`src/rtl/lsu_ctrl.sv`:
```
// lsu_ctrl: single-outstanding load/store sequencer (byte lanes, req/gnt/rvalid handshake, load align/extend).
// Define LSU_TIMEOUT_EN to abort a WAIT that exceeds TIMEOUT_CYCLES with a bus error.
module lsu_ctrl #(
  parameter int XLEN = 64
`ifdef LSU_TIMEOUT_EN
  , parameter int TIMEOUT_CYCLES = 255
`endif
) (
  input  logic            clk,
  input  logic            resetn,
  input  logic            req_valid_i,
  output logic            req_ready_o,
  input  logic            req_wr_i,
  input  logic [1:0]      req_byte_i,
  input  logic            req_zero_extnd_i,
  input  logic [XLEN-1:0] req_addr_i,
  input  logic [XLEN-1:0] req_wdata_i,
  output logic            mem_req_o,
  input  logic            mem_gnt_i,
  output logic [XLEN-1:0] mem_addr_o,
  output logic            mem_we_o,
  output logic [7:0]      mem_be_o,
  output logic [XLEN-1:0] mem_wdata_o,
  input  logic            mem_rvalid_i,
  input  logic [XLEN-1:0] mem_rdata_i,
  input  logic            mem_err_i,
  output logic            resp_valid_o,
  output logic [XLEN-1:0] resp_rdata_o,
  output logic            resp_misalign_o,
  output logic            resp_err_o,
  output logic            stall_o
);

  typedef enum logic [1:0] {IDLE, REQ, WAIT, RESP} state_t;

  state_t          state_q, state_d;
  logic            wr_q, wr_d, zx_q, zx_d, err_q, err_d, mis_q, mis_d;
  logic [1:0]      size_q, size_d;
  logic [XLEN-1:0] addr_q, addr_d, wdata_q, wdata_d, rdata_q, rdata_d;
  logic            misalign, timeout;
  logic [7:0]      be_base;
  logic [XLEN-1:0] shifted, ext;

`ifdef LSU_TIMEOUT_EN
  localparam int CW = $clog2(TIMEOUT_CYCLES + 1);
  logic [CW-1:0] cnt_q, cnt_d;

  // Held at zero outside WAIT so it is already cleared on WAIT entry.
  assign cnt_d   = (state_q == WAIT) ? cnt_q + 1'b1 : '0;
  assign timeout = (cnt_q == CW'(TIMEOUT_CYCLES - 1));

  always_ff @(posedge clk or negedge resetn) begin
    if (!resetn) cnt_q <= '0;
    else         cnt_q <= cnt_d;
  end
`else
  assign timeout = 1'b0;
`endif

  assign misalign = ((req_byte_i == 2'b01) & req_addr_i[0])
                  | ((req_byte_i == 2'b10) & (|req_addr_i[1:0]))
                  | ((req_byte_i == 2'b11) & (|req_addr_i[2:0]));

  always_comb begin
    state_d = state_q;
    wr_d    = wr_q;
    zx_d    = zx_q;
    size_d  = size_q;
    addr_d  = addr_q;
    wdata_d = wdata_q;
    rdata_d = rdata_q;
    err_d   = err_q;
    mis_d   = mis_q;
    case (state_q)
      IDLE: if (req_valid_i) begin
        wr_d    = req_wr_i;
        zx_d    = req_zero_extnd_i;
        size_d  = req_byte_i;
        addr_d  = req_addr_i;
        wdata_d = req_wdata_i;
        rdata_d = '0;
        err_d   = 1'b0;
        mis_d   = misalign;
        state_d = misalign ? RESP : REQ;
      end
      REQ:  if (mem_gnt_i) state_d = WAIT;
      WAIT: if (mem_rvalid_i) begin
        rdata_d = mem_rdata_i;
        err_d   = mem_err_i;
        state_d = RESP;
      end else if (timeout) begin
        err_d   = 1'b1;
        state_d = RESP;
      end
      RESP:    state_d = IDLE;
      default: state_d = IDLE;
    endcase
  end

  always_ff @(posedge clk or negedge resetn) begin
    if (!resetn) begin
      state_q <= IDLE;
      wr_q    <= 1'b0;
      zx_q    <= 1'b0;
      size_q  <= 2'b00;
      addr_q  <= '0;
      wdata_q <= '0;
      rdata_q <= '0;
      err_q   <= 1'b0;
      mis_q   <= 1'b0;
    end else begin
      state_q <= state_d;
      wr_q    <= wr_d;
      zx_q    <= zx_d;
      size_q  <= size_d;
      addr_q  <= addr_d;
      wdata_q <= wdata_d;
      rdata_q <= rdata_d;
      err_q   <= err_d;
      mis_q   <= mis_d;
    end
  end

  always_comb begin
    case (size_q)
      2'b00:   be_base = 8'h01;
      2'b01:   be_base = 8'h03;
      2'b10:   be_base = 8'h0F;
      default: be_base = 8'hFF;
    endcase
  end

  // Memory-side outputs are only driven while the request is presented.
  assign mem_req_o   = (state_q == REQ);
  assign mem_addr_o  = mem_req_o ? {addr_q[XLEN-1:3], 3'b000} : '0;
  assign mem_we_o    = mem_req_o & wr_q;
  assign mem_be_o    = mem_req_o ? (be_base << addr_q[2:0]) : 8'h00;
  assign mem_wdata_o = mem_req_o ? (wdata_q << {addr_q[2:0], 3'b000}) : '0;

  assign shifted = rdata_q >> {addr_q[2:0], 3'b000};

  always_comb begin
    case (size_q)
      2'b00:   ext = {{(XLEN-8){~zx_q & shifted[7]}}, shifted[7:0]};
      2'b01:   ext = {{(XLEN-16){~zx_q & shifted[15]}}, shifted[15:0]};
      2'b10:   ext = {{(XLEN-32){~zx_q & shifted[31]}}, shifted[31:0]};
      default: ext = shifted;
    endcase
  end

  assign req_ready_o     = (state_q == IDLE);
  assign resp_valid_o    = (state_q == RESP);
  assign resp_misalign_o = resp_valid_o & mis_q;
  assign resp_err_o      = resp_valid_o & err_q;
  assign resp_rdata_o    = (resp_valid_o & ~wr_q & ~err_q & ~mis_q) ? ext : '0;
  assign stall_o         = ((state_q == IDLE) & req_valid_i) | (state_q == REQ) | (state_q == WAIT);

endmodule

```
`config.mk`:
```
export PLATFORM = asap7
export DESIGN_NAME = lsu_ctrl
export DESIGN_NICKNAME = d
export VERILOG_FILES = /design/src/rtl/lsu_ctrl.sv
export SDC_FILE = /design/constraint.sdc
export NUM_CORES = 1
export LEC_CHECK = 0
export ABC_CLOCK_PERIOD_IN_PS = 755
export BUFFER_PORTS_ARGS = -buffer_cell BUFx2_ASAP7_75t_R
export CAP_MARGIN = 10
export CORE_MARGIN = 0.75
export CORE_UTILIZATION = 50
export CORNER = TC
export CTS_CLUSTER_DIAMETER = 40
export DETAILED_ROUTE_END_ITERATION = 16
export PLACE_DENSITY_LB_ADDON = 0.2
export REMOVE_ABC_BUFFERS = 1
export SLEW_MARGIN = 30
export SYNTH_ARGS = -nofsm -noshare
export SYNTH_HDL_FRONTEND = slang
export SYNTH_SLANG_ARGS = --single-unit
```
`constraint.sdc`:
```
# times in ps, capacitances in fF
create_clock -name clk -period 755 [get_ports clk]
set_input_delay 226.5 -clock clk [delete_from_list [all_inputs] [get_ports clk]]
set_output_delay 226.5 -clock clk [all_outputs]
set_load 5 [all_outputs]
```
## Word level (Yosys, flattened, before mapping)

Index checks and enable logic that the tools add are counted.

- Bits in registers: 200
- Bits of input ports: 202
- Output and inout bits: 207
- Logic and storage cells: 69

- Equal/unequal tests: 11
- Shifts and indexed selects: 3
- Muxes and demuxes: 17
- Bitwise operators: 21
- Reductions and logical operators: 8

Operators by type and width:

| cell | count |
|---|---|
| two-way mux 64 bit | 5 |
| case mux 64 bit (3 select lines) | 1 |
| case mux 64 bit (2 select lines) | 1 |
| left shift 64 x 6 -> 64 bit | 1 |
| >> shifter 64 x 6 -> 64 bit | 1 |
| case mux 8 bit (3 select lines) | 1 |
| bitwise AND 1 bit | 13 |
| == test 2 bit (second input constant) | 5 |
| two-way mux 2 bit | 4 |
| two-way mux 8 bit | 1 |
| case mux 2 bit (4 select lines) | 1 |
| left shift 8 x 3 -> 8 bit | 1 |
| == test 2 x 1 -> 1 bit (second input constant) | 3 |
| AND reduction 3 bit | 2 |
| zero test 2 bit | 2 |
| != test 2 bit (second input constant) | 2 |
| NOT 1 bit | 4 |
| bitwise OR 1 bit | 4 |
| OR reduction 3 bit | 1 |
| two-way mux 1 bit | 2 |
| != test 2 x 1 -> 1 bit (second input constant) | 1 |
| case mux 1 bit (2 select lines) | 1 |
| AND reduction 2 bit | 1 |
| nonzero test 2 bit | 1 |
| OR reduction 2 bit | 1 |

## Depth between registers and ports, before layout

Gate-level depths: netlist of run 1.

- Depth after elaboration: 7
- Depth in mapped cells: 9

## Least setup slack after synthesis of run 1

Ideal clock, no wire load.

- Path kind: reg-to-output
- From: reg addr_q[1]
- To: out resp_rdata_o[53]
- Data arrival time: 302.6 ps
- Data required time: 528.5 ps
- Slack: 225.9 ps
- Cell stages (with the launch flop): 10
- Cell sequence: DFFASRHQNx1 BUFx6f NAND2x1 OA21x2 OA222x2 AND4x1 BUFx6f AO221x2 BUFx6f OA21x2

- Longest elaborated chain between the ends: 4
- Elaborated cells on any way between the ends: 6
- Classes of those cells: shift: 1; mux: 2; bitwise: 3

Ends and longest elaborated chain:

| what | RTL line | RTL |
|---|---|---|
| from (decl) | 39 | `logic [XLEN-1:0] addr_q, addr_d, wdata_q, wdata_d, rdata_q, rdata_d;` |
| from (signal assigned) | 116 | `addr_q <= addr_d;` |
| >> shifter 64 x 6 -> 64 bit * | 140 | `assign shifted = rdata_q >> {addr_q[2:0], 3'b000};` |
| bitwise AND 1 bit (on tied branches) | 146, 144, 145 |  |
| case mux 64 bit (3 select lines) * | 143 | `case (size_q)` |
| two-way mux 64 bit * | 155 | `assign resp_rdata_o = (resp_valid_o & ~wr_q & ~err_q & ~mis_q) ? ext : '0;` |
| to (decl) | 28 | `output logic [XLEN-1:0] resp_rdata_o,` |

Mark *: on every way between the ends. The rest lies on a longest branch, timed or not.

## Worst setup path after layout of run 1

- From: reg addr_q[1]
- To: out resp_rdata_o[14]

- Longest elaborated chain between the ends: 4

Ends and longest elaborated chain:

| what | RTL line | RTL |
|---|---|---|
| >> shifter 64 x 6 -> 64 bit * | 140 |  |
| bitwise AND 1 bit | 144 | `2'b00: ext = {{(XLEN-8){~zx_q & shifted[7]}}, shifted[7:0]};` |
| case mux 64 bit (3 select lines) * | 143 |  |
| two-way mux 64 bit * | 155 |  |

Marked as above.

==> out/metrics.yaml, run 1 <==
power:
  powerDensity_nw_per_um2: 10000
  seq_power_share: 0.272
  p_sw_mw: 1.07
  p_comb_frac: 0.621
  switching_share: 0.448
  irDropWorstVdd_mv: 4.29
  intPower_mw: 1.32
  p_leak_nw: 180
  clockPowerShare: 0.107
floorplan:
  fp.dieH_um: 21.4
  initial_core_util: 0.505
  die_w_um: 21.4
  fp.coreArea_um2: 391
  pin_count: 409
  rows: 73
  die_area_um2: 456
synthesis:
  syn_inst: 1561
  synth_top_area_share: 0.385
  ys_top_cells_by_count: "AO21x1, DFFASRHQNx1, NOR2x1"
  ys_seq_elements: 200
  ys.flop_type: "DFFASRHQNx1"
  ys_async_sr_fraction: 1.00
  yosysMostFrequentCell: "AO21x1"
  yosysWarnings: 1
  synth_area_um2: 197
  avgSynthCellArea_um2: 0.126
  yosys.area.top_type: "DFFASRHQNx1"
  synthTopCellsByArea: "DFFASRHQNx1, AO21x1, NOR2x1"
  ys_types: 32
  seq_area_frac_synth: 0.385
cts:
  clkLatencyLatePin_ps: 98
  cts_made_buffers: 17
  hold_buffers: 0
  cts_tree: "done"
  cts_num_sinks: 200
  clkTransAtPathRegs_ps: 19
  ctsLongestPathBuffers: 2
  htree_levels: 4
  root_buffer: "BUFx4"
critical_path:
  required_ps: 529
  crit_cells: 7
  max_stage_delay_ps: 106
  end_kind: "primary output"
  worst_setup_path_start_kind: "flop"
  worstPathMaxFanout: 79
  cp.arrival_ps: 516
  critPathKind: "reg -> out"
  cp_slowest_cell: "DFFASRHQNx1"
  cp_num_buf_inv: 2
  path_common_cell: "OA211x2"
  path_cells: "BUFx4 > NAND2x1 > OA211x2 > OR3x1 > OA211x2 > OA21x2 > BUFx2"
  cp_top_family: "buffers and inverters"
  r2r_cells: 4
timing:
  fin_ws_ps: 12.7
  max_freq_mhz: 1350
  worstMarginPinSlew_ps: 235
  fin_crit_sh: 0.983
  fin_setup_tns_ps: 0
  whs_ps: 72.5
  hold_violations: 0
  slew_viol_final: 0
  slew_headroom: 0.264
  finalCriticalPeriod_ps: 742
  fin_skew_ps: 13.2
  rsz0062_at_grt: "false"
  setup_violations: 0
place:
  place_congestion: 0.589
  dp_hpwl_um: 3610
  io_buffer_count: 405
  post-place-ws_ps: 82.2
detailed_routing:
  route.detailed.drc: 0
  wl_um: 5230
  ant_nets: 0
  wl_m4_um: 760
  routed-via-count: 16561
  wl_m2_um: 1800
  m3_wirelength_um: 2410
  routed_via_density: 7.43
  first_pass_iters: 4
  detail_route.wl_per_cell_um: 2.35
  drtIter0Drc: 417
cells_and_area:
  fillers: 2188
  drive_gt1_frac: 0.403
  nNetsFinal: 2272
  area_growth_pct: 21.2
  num_antenna_cells: 0
global_routing:
  grt_pass1_vias: 15053
  grtUsageTotal: 0.137
  grt_pass1_wl_um: 7960
  grt-ovfl-total: 0
  grt_max_degree: 117
worst_hold_path:
  holdPathStages: 2
  hold_path.class: "reg -> reg"
status:
  outcome: "completed"
run:
  drv_cap: 0
stage by stage:
step | cells | area [µm²] | util | total power, mW
floorplan | 1614 | 194 | - | 1.98
global placement | 2191 | 231 | 0.591 | 2.10
detailed placement | 2191 | 231 | 0.591 | 2.12
CTS | 2225 | 237 | 0.607 | 2.38
global route | 2229 | 239 | 0.612 | 2.48
finish | 2229 | 239 | 0.612 | 2.39
final timing paths:
path	slack, ps	startpoint	endpoint
worst max-delay path	13	addr_q[1]$_DFFE_PN0P_	resp_rdata_o[14]
worst min-delay path	73	rdata_q[13]$_DFFE_PN0P_	rdata_q[13]$_DFFE_PN0P_
worst max register to register	354	state_q[1]$_DFFE_PN0P_	rdata_q[52]$_DFFE_PN0P_
worst min register to register	73	rdata_q[13]$_DFFE_PN0P_	rdata_q[13]$_DFFE_PN0P_
max in group asynchronous	456	resetn	wdata_q[7]$_DFFE_PN0P_
min in group asynchronous	134	resetn	rdata_q[0]$_DFFE_PN0P_
power by group through the flow:
stage | combinational, mW | sequential (mW) | clock, mW
after CTS | 1.47 | 0.651 | 0.259
after global placement | 1.45 | 0.658 | 0
after floorplan | 1.26 | 0.722 | 0
after detailed placement | 1.46 | 0.659 | 0
final | 1.49 | 0.651 | 0.257
after global routing | 1.55 | 0.660 | 0.268
per-layer routing:
layer,vias up,global-route usage
M4,257,0.0696
M6,4,0
M5,4,0.0452
M7,-,0
M3,1311,0.258
M2,8889,0.308
M1,6096,-
registers in the layout (all words and copies together) (netlist names):
| name | flops |
|---|---|
| size_q | 2 |
| rdata_q | 64 |
| zx_q | 1 |
| mis_q | 1 |
| err_q | 1 |
| state_q | 2 |
| wr_q | 1 |
| addr_q | 64 |
| wdata_q | 64 |
cell families after synthesis:
family | synth area share
buf+inv | 0.0887
other cells | 0.000444
compound gates | 0.296
flops | 0.385
simple gates | 0.231
worst reg2reg max path, stage by stage, from the launching register on:
cell and delay, ps:
DFFASRHQNx1 83, AND3x1 78, NOR2x1 85, BUFx3 71
AO22x1 69
cell usage in the layout, fill, tap and decap left out, types with 19 or more instances in the layout:
cell           n
AND2x2       148
AND3x1        47
AO21x1       236
AO22x1        83
BUFx10        20
BUFx2        405
BUFx3         19
DFFASRHQNx1  200
INVx1        132
NAND2x1      101
NOR2x1       193
OA211x2      125
OA21x2        87
OR3x1         24
TIEHIx1      200
cell type report:
class | instances | area [µm²] | share of cell area
clock buffers | 24 | 4.61 | 0.0193
clock inverters | 8 | 1.50 | 0.00629
inverters | 135 | 5.95 | 0.0249
multi-input cells | 1077 | 104 | 0.435
flip-flops and latches | 200 | 75.8 | 0.317
well taps | 146 | 4.26 | 0.0178
tie cells | 203 | 8.88 | 0.0372
repair buffers | 436 | 34.0 | 0.142
what timing repair did:
action                     CTS  global route
pin swaps                    0             0
setup buffers                1             0
setup endpoints to repair   32             4
gates resized for setup      1             1
cloned                       1             0
No activity file was read; power rests on OpenSTA's default activity.
==> run 2, diff against run 1 <==
--- a/config.mk
+++ b/config.mk
@@ -9,7 +9,7 @@
 export BUFFER_PORTS_ARGS = -buffer_cell BUFx2_ASAP7_75t_R
 export CAP_MARGIN = 10
 export CORE_MARGIN = 0.75
-export CORE_UTILIZATION = 50
+export CORE_UTILIZATION = 25
 export CORNER = TC
 export CTS_CLUSTER_DIAMETER = 40
 export DETAILED_ROUTE_END_ITERATION = 16
==> out/metrics.yaml, run 2 (synthesized netlist as in run 1, its figures left out) <==
floorplan:
  fp.dieH_um: 29.6  # +39%
  initial_core_util: 0.253  # -0.252
  fp.coreArea_um2: 779  # +100%
  die_area_um2: 875  # +92%
  pin_count: 409  # unchanged
  rows: 103  # +41%
  die_w_um: 29.6  # +39%
worst_hold_path:
  min_to: "rdata_q[46]$_DFFE_PN0P_"
  hold_path.class: "reg -> reg"
  min_from: "rdata_q[46]$_DFFE_PN0P_"
  holdPathStages: 2  # unchanged
cells_and_area:
  drive_gt1_frac: 0.405  # +0.00153
  area_growth_pct: 25.2
  layout_common_cells: "BUFx2, AO21x1, DFFASRHQNx1, TIEHIx1, NOR2x1"
  num_antenna_cells: 0  # unchanged
  final_common_cell: "BUFx2"
  stdcell_count: 2343  # +5.1%
  fillers: 3903  # +78%
  nNetsFinal: 2274  # +0.088%
  post-route-util: 0.317  # -0.295
  largestRegisters: "addr_q: 64 flops, rdata_q: 64 flops, wdata_q: 64 flops"
timing:
  hold_violations: 0  # unchanged
  slew_headroom: 0.332  # +0.0680
  fin_skew_ps: 13.1  # -0.103 ps
  worstMarginPinSlew_ps: 214  # -21.8 ps
  max_freq_mhz: 1370  # +1.9%
  fin_ws_ps: 26.3  # +13.6 ps
  finalCriticalPeriod_ps: 729  # -13.6 ps
  rsz0062_at_grt: "false"
  fin_crit_sh: 0.965  # -0.0181
  setup_violations: 0  # unchanged
  slew_viol_final: 0  # unchanged
global_routing:
  grt-ovfl-total: 0  # unchanged
  grt_pass1_wl_um: 9380  # +18%
  grt_pass1_vias: 15266  # +1.4%
  grt_max_degree: 129  # +10%
  grtUsageTotal: 0.0891  # -0.0483
status:
  outcome: "completed"
place:
  post-place-ws_ps: 86.0  # +3.75 ps
  dp_hpwl_um: 4560  # +26%
  place_congestion: 0.552  # -6.3%
  dp_cells: 2302  # +5.1%
  io_buffer_count: 405  # unchanged
critical_path:
  worstPathMaxFanout: 115  # +46%
  reg2reg_from: "state_q[1]$_DFFE_PN0P_"
  cp.arrival_ps: 502  # -14 ps
  worst_setup_path_start_kind: "flop"
  required_ps: 529  # about the same
  rr_endpoint: "addr_q[6]$_DFFE_PN0P_"
  end_kind: "primary output"
  regToRegSetupSlack_ps: 415  # +60 ps
  r2r_cells: 5  # +1
  startpoint: "addr_q[0]$_DFFE_PN0P_"
  critPathKind: "reg -> out"
detailed_routing:
  wl_m4_um: 831  # +9.3%
  routed-via-count: 16538  # -0.14%
  m3_wirelength_um: 2980  # +24%
  wl_um: 6580  # +26%
  ant_nets: 0  # unchanged
  drtIter0Drc: 436  # +4.6%
  first_pass_iters: 4  # unchanged
  wl_m2_um: 2580  # +43%
  detail_route.wl_per_cell_um: 2.81  # +20%
  route.detailed.drc: 0  # unchanged
  routed_via_density: 7.06  # -5.0%
run:
  drv_cap: 0  # unchanged
cts:
  clkLatencyLatePin_ps: 89  # -9 ps
  cts_num_sinks: 200  # unchanged
  cts_tree: "done"
  cts_made_buffers: 17  # unchanged
  ctsLongestPathBuffers: 2  # unchanged
  htree_levels: 4  # unchanged
  clkTransAtPathRegs_ps: 16  # -3 ps
  root_buffer: "BUFx8"
power:
  powerDensity_nw_per_um2: 10200  # +1.8%
  p_leak_nw: 187  # +3.8%
  power_mw: 2.52  # +5.2%
  irDropWorstVdd_mv: 2.98  # -31%
run 2: cell count changes in the layout (fill, tap and decap cells not counted), moves of 2 or more:
cell and delta:
CKINVDCx8 +2, CKINVDCx10 +4, INVx11 +2, BUFx16f +15
INVx4 -2, BUFx4 -2, BUFx3 -2, BUFx10 -17
BUFx24 +3
run 2: critical path, cell delays in order (launching register included):
cell	delay [ps]
DFFASRHQNx1	69
BUFx10	47
AND2x4	59
AND2x2	32
AO33x2	37
OR2x2	27
AO221x2	56
OA21x2	34
BUFx2	28
run 2: how the worst max path moves through the flow:
stage / end / slack, ps / depth (start not counted)
global placement: resp_rdata_o[38] / 90 / 8
floorplan: err_q$_DFFE_PN0P_ / -834 / 3
finish: resp_rdata_o[46] / 26 / 8
global route: resp_rdata_o[28] / 6 / 8
CTS: resp_rdata_o[8] / 16 / 7
detailed placement: resp_rdata_o[48] / 86 / 8
run 2: per-layer routing:
layer | GRT usage | share of wire | up-vias
M1 | - | - | 6100
M2 | 0.199 | 0.39 | 9234
M3 | 0.170 | 0.45 | 1017
M4 | 0.0490 | 0.13 | 183
M5 | 0.0200 | 0.027 | 4
M6 | 0 | 0 | 0
M7 | 0 | 0 | -
run 2: final cells by class:
type,count,area (µm²),area share
Sequential cell,200,75.8,0.307
Clock buffer,18,5.48,0.0222
Multi-Input combinational cell,1077,104,0.421
Tap cell,258,7.52,0.0305
Clock inverter,14,3.78,0.0153
Inverter,135,5.96,0.0242
Timing Repair Buffer,438,35.5,0.144
Tie cell,203,8.88,0.0360
run 2: report_power, final:
part | switching [mW] | internal (mW) | total, mW
sequential | 0.136 | 0.515 | 0.651
combinational | 0.838 | 0.690 | 1.53
clock | 0.165 | 0.174 | 0.338
run 2: metrics by stage:
stage	cell area (µm²)	setup TNS, ps	hold WS [ps]
4_1_cts	244	0	71.7
5_1_grt	247	0	73.4
3_3_place_gp	234	0	72.1
2_1_floorplan	194	-188044	69.1
6_report	247	0	71.3
3_5_place_dp	234	0	71.8
run 2: what timing repair did:
action	4_1_cts	5_1_grt
gates resized for setup	1	7
endpoints found under the setup margin	28	34
pin swaps	0	0
cloned	1	0
hold buffers	0	0
setup buffers	0	2
